### config.mk
export PLATFORM = ihp-sg13g2
export DESIGN_NAME = grid_readout
export DESIGN_NICKNAME = d
export VERILOG_FILES = /design/src/rtl/grid_readout.sv
export SDC_FILE = /design/constraint.sdc
export NUM_CORES = 1
export LEC_CHECK = 0
export BUFFER_PORTS_ARGS = -buffer_cell sg13g2_buf_4
export CAP_MARGIN = 20
export CORE_AREA = 20 20 335 417
export CTS_BUF_LIST = sg13g2_buf_2
export DETAILED_ROUTE_END_ITERATION = 10
export DIE_AREA = 0 0 355 437
export PLACE_DENSITY = 0.79
export SETUP_SLACK_MARGIN = 0.05
export SLEW_MARGIN = 20
export SYNTH_ARGS = -nofsm -noshare
export SYNTH_HDL_FRONTEND = slang
export SYNTH_SLANG_ARGS = --single-unit
### constraint.sdc
create_clock -name clock_i -period 1.8 [get_ports clock_i]
set_input_delay 0.27 -clock clock_i [delete_from_list [all_inputs] [get_ports clock_i]]
set_output_delay 0.27 -clock clock_i [all_outputs]
set_load 0.05 [all_outputs]
### src/rtl/grid_readout.sv
// grid_readout: streams a captured sudoku grid as one digit per beat over valid/ready (optional GRID_READOUT_ONEHOT_CHECK_EN)
module grid_readout #(
  parameter int GRID_ORD = 3,
  parameter int DIGIT_W  = $clog2(GRID_ORD**2 + 1),
  parameter int IDX_W    = $clog2(GRID_ORD**4)
) (
  input  logic                                clock_i,
  input  logic                                reset_ni,
  input  logic                                done_success_i,
  input  logic                                done_failure_i,
  input  logic [GRID_ORD**4*GRID_ORD**2-1:0]  values_i,
  output logic                                out_valid_o,
  input  logic                                out_ready_i,
  output logic [DIGIT_W-1:0]                  out_digit_o,
  output logic [IDX_W-1:0]                    out_index_o,
  output logic                                out_last_o,
  output logic                                out_fail_o,
  output logic                                busy_o,
  output logic                                err_o
);
  localparam int GRID_LEN  = GRID_ORD**2;
  localparam int GRID_AREA = GRID_LEN**2;
  localparam int VAL_W     = GRID_AREA*GRID_LEN;
  typedef enum logic [1:0] {IDLE, STREAM, FAIL, DRAIN} state_e;
  state_e               state_q, state_d;
  logic [VAL_W-1:0]     snap_q, snap_d;
  logic [IDX_W-1:0]     idx_q, idx_d, nxt;
  logic [DIGIT_W-1:0]   digit_q, digit_d;
  logic                 valid_q, valid_d, last_q, last_d, fail_q, fail_d, busy_q;
  logic                 xfer;
  assign xfer = valid_q && out_ready_i;
  assign nxt  = idx_q + IDX_W'(1);
  // Lowest set bit wins; with the check enabled a non-one-hot tile reads as empty.
  function automatic logic [DIGIT_W-1:0] enc(input logic [GRID_LEN-1:0] t);
    enc = '0;
    for (int b = GRID_LEN - 1; b >= 0; b--)
      if (t[b]) enc = DIGIT_W'(b + 1);
`ifdef GRID_READOUT_ONEHOT_CHECK_EN
    if (!$onehot(t)) enc = '0;
`endif
  endfunction
  // Next state and next registered beat; beat fields only change on entry or on transfer.
  always_comb begin
    state_d = state_q;
    snap_d  = snap_q;
    idx_d   = idx_q;
    digit_d = digit_q;
    valid_d = valid_q;
    last_d  = last_q;
    fail_d  = fail_q;
    case (state_q)
      IDLE: begin
        if (done_failure_i) begin
          state_d = FAIL;
          idx_d   = '0;
          digit_d = '0;
          valid_d = 1'b1;
          last_d  = 1'b1;
          fail_d  = 1'b1;
        end else if (done_success_i) begin
          state_d = STREAM;
          snap_d  = values_i;
          idx_d   = '0;
          digit_d = enc(values_i[GRID_LEN-1:0]);
          valid_d = 1'b1;
          last_d  = GRID_AREA == 1;
          fail_d  = 1'b0;
        end
      end
      STREAM: begin
        if (xfer && last_q) begin
          state_d = DRAIN;
          idx_d   = '0;
          digit_d = '0;
          valid_d = 1'b0;
          last_d  = 1'b0;
        end else if (xfer) begin
          idx_d   = nxt;
          digit_d = enc(snap_q[int'(nxt)*GRID_LEN +: GRID_LEN]);
          last_d  = nxt == IDX_W'(GRID_AREA - 1);
        end
      end
      FAIL: begin
        if (xfer) begin
          state_d = DRAIN;
          valid_d = 1'b0;
          last_d  = 1'b0;
          fail_d  = 1'b0;
        end
      end
      DRAIN: state_d = (!done_success_i && !done_failure_i) ? IDLE : DRAIN;
    endcase
  end
  // State, snapshot and output registers; reset aborts any frame in flight.
  always_ff @(posedge clock_i or negedge reset_ni) begin
    if (!reset_ni) begin
      state_q <= IDLE;
      snap_q  <= '0;
      idx_q   <= '0;
      digit_q <= '0;
      valid_q <= 1'b0;
      last_q  <= 1'b0;
      fail_q  <= 1'b0;
      busy_q  <= 1'b0;
    end else begin
      state_q <= state_d;
      snap_q  <= snap_d;
      idx_q   <= idx_d;
      digit_q <= digit_d;
      valid_q <= valid_d;
      last_q  <= last_d;
      fail_q  <= fail_d;
      busy_q  <= state_d != IDLE;
    end
  end
`ifdef GRID_READOUT_ONEHOT_CHECK_EN
  logic                err_q;
  logic [GRID_LEN-1:0] cur;
  assign cur = snap_q[int'(idx_q)*GRID_LEN +: GRID_LEN];
  // Sticky violation flag, raised when a malformed tile's beat is accepted.
  always_ff @(posedge clock_i or negedge reset_ni) begin
    if (!reset_ni) err_q <= 1'b0;
    else if (xfer && state_q == STREAM && !$onehot(cur)) err_q <= 1'b1;
  end
  assign err_o = err_q;
`else
  assign err_o = 1'b0;
`endif
  assign out_valid_o = valid_q;
  assign out_digit_o = digit_q;
  assign out_index_o = idx_q;
  assign out_last_o  = last_q;
  assign out_fail_o  = fail_q;
  assign busy_o      = busy_q;
endmodule

; ---- Word-level counts from Yosys, hierarchy flattened
; Index checks and enable logic that the tools add are counted.
[totals]
regBits = 746
inputBits = 734
wordCells = 80
[classes]
addsub = 1
mul = 1
eq_ne = 8
shift = 1
muxes = 45
bitwise_logic = 1
reduce_logical = 15
[op_table]
columns = cell, n
row1 = $shiftx A729 B12 Y9, 1
row2 = $mux W4, 22
row3 = $mux W7, 4
row4 = $pmux W7 S2, 1
row5 = $mul A7 B4 Y11 const B, 1
row6 = $mux W2, 5
row7 = $reduce_and A3 Y1, 3
row8 = $mux W1, 8
row9 = $pmux W2 S4, 1
row10 = $pmux W4 S2, 1
row11 = $reduce_and A4 Y1, 2
row12 = $add A7 B1 Y7 const B, 1
row13 = $eq A7 B7 Y1 const B, 1
row14 = $ne A3 B3 Y1 const B, 2
row15 = $pmux W1 S3, 2
row16 = $reduce_bool A2 Y1, 3
row17 = $eq A2 B2 Y1 const B, 2
row18 = $ne A2 B2 Y1 const B, 2
row19 = $logic_and A1 B1 Y1, 3
row20 = $reduce_bool A3 Y1, 1
row21 = $eq A2 B1 Y1 const B, 1
row22 = $logic_not A1 Y1, 2
row23 = $logic_not A2 Y1, 1
row24 = $pmux W1 S2, 1
row25 = $not A1 Y1, 1

; ---- Logic depth before layout (Yosys ltp)
; Gate-level depths: netlist (run 1).
[logic_depth]
depth_word = 15
depth_mapped = 14

; ---- Worst setup path after synthesis (run 1)
; No wires, ideal clock.
[synth_timing]
path_type = register to register
startpoint = register idx_q[1], in the netlist out_index_o[1]
endpoint = register digit_q[3], in the netlist out_digit_o[3]
arrival_ns = 1.853
t_required_ns = 1.673
setup_slack_ns = -0.180
path_stages_with_launch = 14
n_path_buf = 4
period_less_slack_ns = 1.980
cell_sequence = dfrbpq_1 buf_8 and2_1 buf_8 xnor2_1 buf_4 mux2_1 a22oi_1 a21o_1 nand3_1 buf_2 or2_1 or4_1 o21ai_1
[synth_between]
elab_chain_len = 15
[synth_rtl]
columns = element, line
row1 = "start, declared", 27  ; logic [IDX_W-1:0] idx_q, idx_d, nxt;
row2 = "start signal, assigned", 108  ; idx_q <= idx_d;
row3 = $add A7 B1 Y7 *, 32  ; assign nxt = idx_q + IDX_W'(1);
row4 = $mul A7 B4 Y11 *, 79  ; digit_d = enc(snap_q[int'(nxt)*GRID_LEN +: GRID_LEN]);
row5 = $shiftx A729 B12 Y9 *, 79
row6 = $mux W4 (8 in a row), 37  ; if (t[b]) enc = DIGIT_W'(b + 1);
row7 = $mux W4 *, 37
row8 = $mux W4 *, 77  ; end else if (xfer) begin
row9 = $mux W4 *, 71  ; if (xfer && last_q) begin
row10 = $pmux W4 S2 *, 51  ; case (state_q)
row11 = "end signal, assigned", 109  ; digit_q <= digit_d;
row12 = "end, declared", 28  ; logic [DIGIT_W-1:0] digit_q, digit_d;
; Every way passes the cells marked *; elsewhere a longest branch is shown, timed or not. The select of a mux whose other input is x is not followed.
; A chain may end at the register's enable or synchronous reset.

; ---- Worst setup path in the final report (run 1)
[layout_timing]
startpoint = register idx_q[1], in the netlist out_index_o[1]
endpoint = register digit_q[2], in the netlist out_digit_o[2]
[layout_between]
elab_chain_len = 14
[layout_rtl]
columns = element, line
row1 = $add A7 B1 Y7 *, 32
row2 = $mul A7 B4 Y11 *, 79
row3 = $shiftx A729 B12 Y9 *, 79
row4 = $mux W4 (7 in a row), 37
row5 = $mux W4 *, 37
row6 = $mux W4 *, 77
row7 = $mux W4 *, 71
row8 = $pmux W4 S2 *, 51
; Marks and branches as above.

==> reports/metrics.csv, run 1 <==
metric,value,unit
dr.pass1.iters,5,
cts_num_sinks,746,
cts_root_buf,buf_2,
drive_gt1_share,24.5,%
die_area,155000,µm²
final_util,82.0,%
violations,"max-fanout violations, negative setup slack",
path_class,reg2reg,
whs,0.0435,ns
min_path_type,in2reg,
cp_top_family,buffers and inverters,
rrSetupSlack,-0.34,ns
gp_congestion,0.654,
drt_iter0_drc,4578,
placed_cell_area,77200,µm²
p_clk_share,11.2,%
rows,104,
nNetsFinal,5605,
drv_fanout,1,
grt_pass1_wl,300,mm
crit_path_cell_trace,buf_8 > buf_8 > buf_8 > buf_8 > mux4_1 > mux2_1 > nor2_1 > nor4_1 > nor3_2 > nand2_2 > buf_2 > o21ai_1 > a22oi_1,
yosysWarnings,1,
finalHoldViolations,0,
slowest_stage,mux4_1,
cts_tree,built,
worst_slack,-0.344,ns
leakagePower,2.73,µW
cts_buffer_depth,4,
start_util,50.8,%
finalCriticalPeriod,2.14,ns
cp.required,2.45,ns
io_buffers,748,
post-route-period-util,119,%
worstMarginPinSlew,0.378,ns
r2r-end,out_digit_o[2],
switchingPower,20800,µW
yosys-top-cells-area,"dfrbpq_1 (58%), mux2_1 (24%), mux4_1 (9.9%)",
grt_overflow,0,
wl_per_cell,55.5,µm
post_synth_num_cell_types,37,
whs_path_depth,3,
vias_per_cell,7.37,
p_comb_share,36.1,%
clkSlewWorstSetupHoldPaths,0.09,ns
yosysTopAreaCellShare,58.2,%
r2r-start,out_index_o[1],
hp-start,values_i[505],
post-place-ws,-0.545,ns
slew_headroom,84.9,%
ios,750,
status,finished with violations,
cp-start-kind,register,
vias,36500,
power_density,700,nW/µm²
yosysSeqAreaShare,58.2,%
crit_fanout,8,
cp-end-kind,register,
reg2regPathDepth,13,
cp_common_cell,buf_8,
taps,0,
ys_ff_latch,746,
power,71000,µW
h-tree-depth,5,
cts_made_buffers,213,
setup_viol,4,
clk_latency,0.84,ns
syn_to_final_growth,61.4,%
synth_top_area_cell,dfrbpq_1,
syn_nets,3003,
grtUsageTotal,17.9,%
maxSlewViolCount,0,
arrival,2.79,ns
fmax,466,MHz
fp.dieW,355,µm
avgSynthCellArea,27.7,µm²
hold_end,snap_q[505],
die_y,437,µm
p_sw_share,29.3,%
drc_errors,0,
drv_cap,0,
path_buf_inv,5,
drtAntennaViolNets,0,
coreArea,124000,µm²
mappedNetlistArea,62800,µm²
netlist_instances,2269,
p_seq_share,52.7,%
dp_hpwl,143,mm
grt_pass1_vias,31500,
antenna_found_initial,14,
slowest_delay,0.32,ns
wl,275,mm
final_area,101000,µm²
rsz0062_at_grt,true,
clock_skew,0.0819,ns
irDropWorstVdd,0.0192,V
grt_start_max_net_pins,17,
intPower,50200,µW
## layer usage
layer	vias up	routed length [µm]	track usage, %
Metal4	104	45500	3.10
Metal3	3467	100000	26.1
Metal1	14500	-	-
Metal2	18500	128000	44.2
Metal5	-	1150	0.107
## registers in the layout, summed over array words and instances (netlist names)
signal and cells:
busy_o 1, out_index_o 7, out_digit_o 4, out_valid_o 1, state_q 2, out_fail_o 1, out_last_o 1, snap_q 729
## cell usage after synthesis, drive strengths merged
cell type	number
and3	5
dfrbpq	746
nor2	71
nor4	10
a21o	13
or3	2
nor3	12
buf	180
and4	2
a22oi	43
or4	4
a221oi	17
inv	28
o21ai	47
nand4	2
and2	5
mux4	163
nor2b	14
nand3	8
a21oi	30
tielo	1
nand3b	3
nand2	37
or2	5
mux2	814
xnor2	4
nand2b	3
## worst max path at each step
stage	startpoint	end	slack, ns	depth (start not counted)
floorplan	out_index_o[0]	out_digit_o[3]	-0.06	13
global placement	out_index_o[1]	out_digit_o[3]	-0.15	12
detailed placement	out_index_o[1]	out_digit_o[3]	-0.55	12
CTS	out_index_o[1]	out_digit_o[2]	-0.14	11
global route	out_index_o[1]	out_digit_o[2]	-0.38	13
finish	out_index_o[1]	out_digit_o[2]	-0.34	13
## worst min-delay path, cell delays in order
cell	delay (ns)
dlygate4sd3_1	0.38
buf_4	0.08
mux2_1	0.11
## final cells by class
cell class / count / area [µm²]
Tie cell: 1 / 7.26
Timing Repair Buffer: 2567 / 37800
Fill cell: 3196 / 22200
Clock buffer: 217 / 1970
Multi-Input combinational cell: 1314 / 24300
Inverter: 28 / 154
Antenna cell: 9 / 49.0
Clock inverter: 78 / 457
Sequential cell: 746 / 36600
## cell families after synthesis
| group | synth area share, % |
|---|---|
| buffers and inverters | 3.24 |
| other | 0.0116 |
| AOI/OAI and AO/OA | 2.51 |
| and+or+nand+nor | 2.55 |
| xor gates and xnor gates | 0.0925 |
| muxes | 33.4 |
| DFF | 58.2 |
## timing repair
item	CTS	global route
gates resized for setup	31	47
setup buffers	19	8
endpoints found under the setup margin	30	42
pin swaps	15	25
hold buffers	733	548
endpoints found under the hold margin	752	594
## layout by cell type (no fill, tap or decap), types with 5 or more instances in the layout
cell type      Yosys  routed
dlygate4sd3_1      0    1281
mux2_1           814     809
buf_4              9     774
dfrbpq_1         746     741
buf_1             88     349
buf_2             60     294
mux4_1           163     163
inv_1             27      89
buf_8             22      66
nor2_1            70      58
o21ai_1           47      47
a22oi_1           43      43
nand2_1           36      34
a21oi_1           30      25
buf_16             1      20
a221oi_1          17      17
inv_2              1      16
nor2_2             1      13
a21o_1            13      13
nor2b_1           13      12
antennanp          0       9
nand3_1            8       8
nor4_1            10       7
nor3_2             5       6
nor3_1             7       6
and2_1             5       5
or2_1              5       5
a21oi_2            0       5
mux2_2             0       5
dfrbpq_2           0       5
## power by group through the flow
stage                     combinational (µW)  sequential [µW]  clock, µW
after floorplan                        13700            35300          0
after global placement                 20400            36200          0
after detailed placement               20700            36500          0
after CTS                              22300            36200       6560
after global routing                   26400            37700       8240
final                                  25600            37400       7940
## per-stage QoR
| stage | setup TNS (ns) | instances |
|---|---|---|
| 2_1_floorplan | -0.0581 | 2269 |
| 3_3_place_gp | -0.470 | 3344 |
| 3_5_place_dp | -3.75 | 3348 |
| 4_1_cts | -0.514 | 4395 |
| 5_1_grt | -1.56 | 4960 |
| 6_report | -1.21 | 4960 |
Power figures use the tool's default switching activity.
==> run 2, diff against run 1 <==
CELL_PAD_IN_SITES_DETAIL_PLACEMENT = 0   (was default)
CELL_PAD_IN_SITES_GLOBAL_PLACEMENT = 1   (was default)
CORE_AREA = 20 20 363 452   (was 20 20 335 417)
DIE_AREA = 0 0 383 472   (was 0 0 355 437)
PLACE_DENSITY = default   (was 0.79)
PLACE_DENSITY_LB_ADDON = 0.1   (was default)
==> reports/metrics.csv, run 2 (synthesis results as in run 1) <==
metric,value,unit
vias_per_cell,6.38,
largest_reg_flops,729,
fp.dieW,383,µm
clock_skew,0.0639,ns
clk_latency,0.78,ns
h-tree-depth,5,
whs,0.154,ns
rows,113,
min_path_type,in2reg,
cts_num_sinks,746,
grt_pass1_vias,30000,
fin_setup_tns,-0.566,ns
post-place-ws,-0.544,ns
gp_congestion,0.604,
vias,33000,
slowest_delay,0.29,ns
die_area,181000,µm²
drt_iter0_drc,2511,
syn_to_final_growth,67.1,%
drv_fanout,1,
power_density,653,nW/µm²
maxSlewViolCount,0,
fmax,506,MHz
path_buf_inv,5,
crit_path_cell_trace,buf_16 > buf_16 > buf_16 > buf_16 > mux4_1 > mux4_1 > nor2_2 > nor4_2 > nor3_2 > buf_2 > and4_1 > o21ai_1 > a22oi_1,
cts_made_buffers,220,
cp-start-kind,register,
nNetsFinal,5797,
grtUsageTotal,13.3,%
drv_cap,0,
coreArea,146000,µm²
dp_hpwl,148,mm
regMostFlops,snap_q,
cts_root_buf,buf_2,
die_y,472,µm
cts_tree,built,
final_util,71.7,%
drive_gt1_share,24.3,%
setup_viol,4,
irDropWorstVdd,0.0216,V
start_util,42.9,%
dr.pass1.iters,5,
violations,"max-fanout violations, negative setup slack",
taps,0,
grt_start_max_net_pins,17,
grt_overflow,0,
antenna_found_initial,3,
slowest_stage,mux4_1,
drtAntennaViolNets,0,
arrival,2.62,ns
leakagePower,3.87,µW
crit_fanout,7,
fillCellCount,5436,
ios,750,
finalCriticalPeriod,1.98,ns
rsz0062_at_grt,true,
status,finished with violations,
final_area,105000,µm²
wl,232,mm
worst_slack,-0.176,ns
final_cell_mix,"dlygate4sd3_1 (1464), mux2_1 (812), buf_4 (774), dfrbpq_1 (739), buf_2 (330)",
cp-end-kind,register,
path_class,reg2reg,
worstMarginPinSlew,0.384,ns
cp_top_family,multiplexers,
cp.required,2.45,ns
wl_per_cell,44.8,µm
post-route-period-util,110,%
clkSlewWorstSetupHoldPaths,0.07,ns
grt_pass1_wl,265,mm
finalHoldViolations,0,
cts_buffer_depth,4,
io_buffers,748,
drc_errors,0,
cp_common_cell,buf_16,
final_common_cell,dlygate4sd3_1,
placed_cell_area,77400,µm²
slew_headroom,84.7,%
-- run 2: cell types whose count changed in the layout (fill, tap and decap cells not counted), sizes merged --
cell / previous run / this run
buf: 1503 / 1523
antennanp: 9 / 5
inv: 106 / 116
dlygate4sd3: 1281 / 1464
-- run 2: worst paths after layout --
path	slack [ns]	depth (start not counted)	from	to
min	0.15	3	values_i[475]	snap_q[475]
max reg2reg	-0.18	13	out_index_o[1]	out_digit_o[2]
max	-0.18	13	out_index_o[1]	out_digit_o[2]
min in group asynchronous	0.31	3	reset_ni	snap_q[15]
min reg2reg	0.32	2	out_fail_o	out_fail_o
max in group asynchronous	0.70	7	reset_ni	snap_q[508]
-- run 2: cell type report --
cell class | instances | area [µm²] | area share [%]
timing repair buffer | 2752 | 41300 | 39.3
clock inverter | 88 | 499 | 0.475
tie | 1 | 7.26 | 0.00692
clock buffer | 235 | 2130 | 2.03
antenna | 5 | 27.2 | 0.0259
sequential | 746 | 36600 | 34.8
multi-input combinational | 1314 | 24300 | 23.2
inverter | 28 | 154 | 0.147
-- run 2: power breakdown --
part	internal, µW	switching [µW]
Combinational	14900	9730
Clock	2730	4670
Sequential	33100	3410
-- run 2: timing repair --
action / 4_1_cts / 5_1_grt
setup buffers: 9 / 11
pin swaps: 14 / 22
endpoints found under the hold margin: 762 / 757
resized for setup: 51 / 44
hold buffers: 739 / 725
setup endpoints to repair: 8 / 34
-- run 2: routing by layer --
metal	routed length [µm]	vias up	track usage [%]	share of wire, %
Metal5	74	-	0	0.032
Metal2	130000	16600	34.6	56
Metal3	84400	1488	19.4	36
Metal1	-	14900	-	-
Metal4	17800	19	0.690	7.7
-- run 2: worst min-delay path, stage by stage --
cell,delay (ns)
dlygate4sd3_1,0.40
buf_4,0.09
mux2_1,0.10
-- run 2: per-stage QoR --
step | power, µW | std cells
2_1_floorplan | 49000 | 2269
3_3_place_gp | 57200 | 3354
3_5_place_dp | 57500 | 3357
4_1_cts | 65800 | 4428
5_1_grt | 70900 | 5168
6_report | 68600 | 5169
==> run 3, diff against run 2 <==
RECOVER_POWER = 100   (was default)
SLEW_MARGIN = default   (was 20)
==> reports/metrics.csv, run 3 (synthesis results as in run 1) <==
metric,value,unit
status,finished with violations,
violations,"max-fanout violations, negative setup slack",
grt_start_max_net_pins,17,
drt_iter0_drc,2711,
maxSlewViolCount,0,
placed_cell_area,77400,µm²
nNetsFinal,5797,
finalHoldViolations,0,
intPower,50600,µW
final_util,71.3,%
finalCriticalPeriod,2.03,ns
final_cell_mix,"dlygate4sd3_1 (1464), mux2_1 (812), buf_4 (753), dfrbpq_1 (742), buf_1 (374)",
cts_num_sinks,746,
p_clk_share,10.8,%
rows,113,
fin_setup_tns,-19.68,ns
cts_buffer_depth,4,
dp_hpwl,148,mm
antenna_found_initial,3,
leakagePower,3.88,µW
start_util,42.9,%
largest_reg_flops,729,
drv_fanout,1,
drtAntennaViolNets,0,
wl,232,mm
switchingPower,17800,µW
grtUsageTotal,13.3,%
clk_latency,0.79,ns
ios,750,
whs,0.132,ns
p_comb_share,35.8,%
fillCellCount,5500,
power,68400,µW
irDropWorstVdd,0.0214,V
h-tree-depth,5,
arrival,2.69,ns
path_class,in2reg,
crit_path_cell_trace,dlygate4sd3_1 > buf_1 > dlygate4sd3_1 > inv_1 > nand2_1 > nor2b_1 > buf_1 > buf_1 > buf_1 > buf_1 > mux2_1,
rsz0062_at_grt,true,
slowest_stage,dlygate4sd3_1,
io_buffers,748,
taps,0,
multiInputGateArea,24300,µm²
drc_errors,0,
cp.required,2.46,ns
p_seq_share,53.3,%
worstMarginPinSlew,0.406,ns
vias,32900,
regMostFlops,snap_q,
post-route-period-util,113,%
die_area,181000,µm²
syn_to_final_growth,66.3,%
p_sw_share,26.0,%
coreArea,146000,µm²
die_y,472,µm
worst_slack,-0.230,ns
setup_viol,247,
slew_headroom,83.8,%
vias_per_cell,6.37,
dr.pass1.iters,5,
gp_congestion,0.604,
drv_cap,0,
cts_tree,built,
clkSlewWorstSetupHoldPaths,0.07,ns
crit_fanout,8,
cts_made_buffers,220,
cp-start-kind,input pin,
grt_overflow,0,
regArea,36600,µm²
cts_root_buf,buf_2,
clock_skew,0.0594,ns
final_area,104000,µm²
final_common_cell,dlygate4sd3_1,
fp.dieW,383,µm
min_path_type,in2reg,
grt_pass1_wl,265,mm
cp-end-kind,register,
power_density,655,nW/µm²
fmax,493,MHz
slowest_delay,0.42,ns
grt_pass1_vias,30000,
drive_gt1_share,23.0,%
cp_common_cell,buf_1,
wl_per_cell,44.9,µm
-- run 3: area by class of cell --
class	count	area share, %
clock buffer	235	2.04
timing repair buffer	2752	39.0
multi-input combinational	1314	23.3
sequential	746	35.0
inverter	28	0.148
antenna	4	0.0209
clock inverter	88	0.478
tie	1	0.00695
-- run 3: path summary, 6_finish.rpt --
kind	start	end	slack [ns]	cells after the start
min in group asynchronous	reset_ni	snap_q[641]	0.60	3
worst min-delay path	values_i[475]	snap_q[475]	0.13	3
worst max register to register	out_index_o[1]	out_digit_o[3]	-0.16	13
worst max-delay path	done_failure_i	snap_q[609]	-0.23	11
max in group asynchronous	reset_ni	snap_q[508]	-0.06	7
worst min register to register	out_fail_o	out_fail_o	0.31	2
-- run 3: repair_timing --
item                                    in CTS  in global routing
endpoints found under the setup margin       8                 34
hold buffers                               739                725
pin swaps                                   14                 22
setup buffers                                9                 11
resized for setup                           51                 44
hold endpoints to repair                   762                757
-- run 3: routing by layer --
metal   vias to the layer above  global-route usage, %  routed length, µm
Metal5                        -                      0                 29
Metal4                       14                  0.690              18100
Metal3                     1450                   19.4              84400
Metal2                    16600                   34.6             129000
Metal1                    14900                      -                  -
-- run 3: worst max-delay path, delay by kind of cell --
kind	cells	cell delay (ns)
mux	1	0.24
simple gates	2	0.24
buf+inv	8	1.95
-- run 3: stage by stage --
| stage | cells | worst slack [ns] |
|---|---|---|
| after CTS | 4428 | -0.141 |
| after floorplan | 2269 | -0.0581 |
| after global placement | 3354 | -0.186 |
| after detailed placement | 3357 | -0.544 |
| after global routing | 5168 | -0.256 |
| final | 5168 | -0.230 |
-- run 3: power by group through the flow --
stage                     registers (µW)  clock network [µW]  logic [µW]
final                              36500                7420       24500
after CTS                          36100                6970       22700
after global routing               36900                8020       25800
after floorplan                    35300                   0       13700
after global placement             36200                   0       20900
after detailed placement           36400                   0       21000
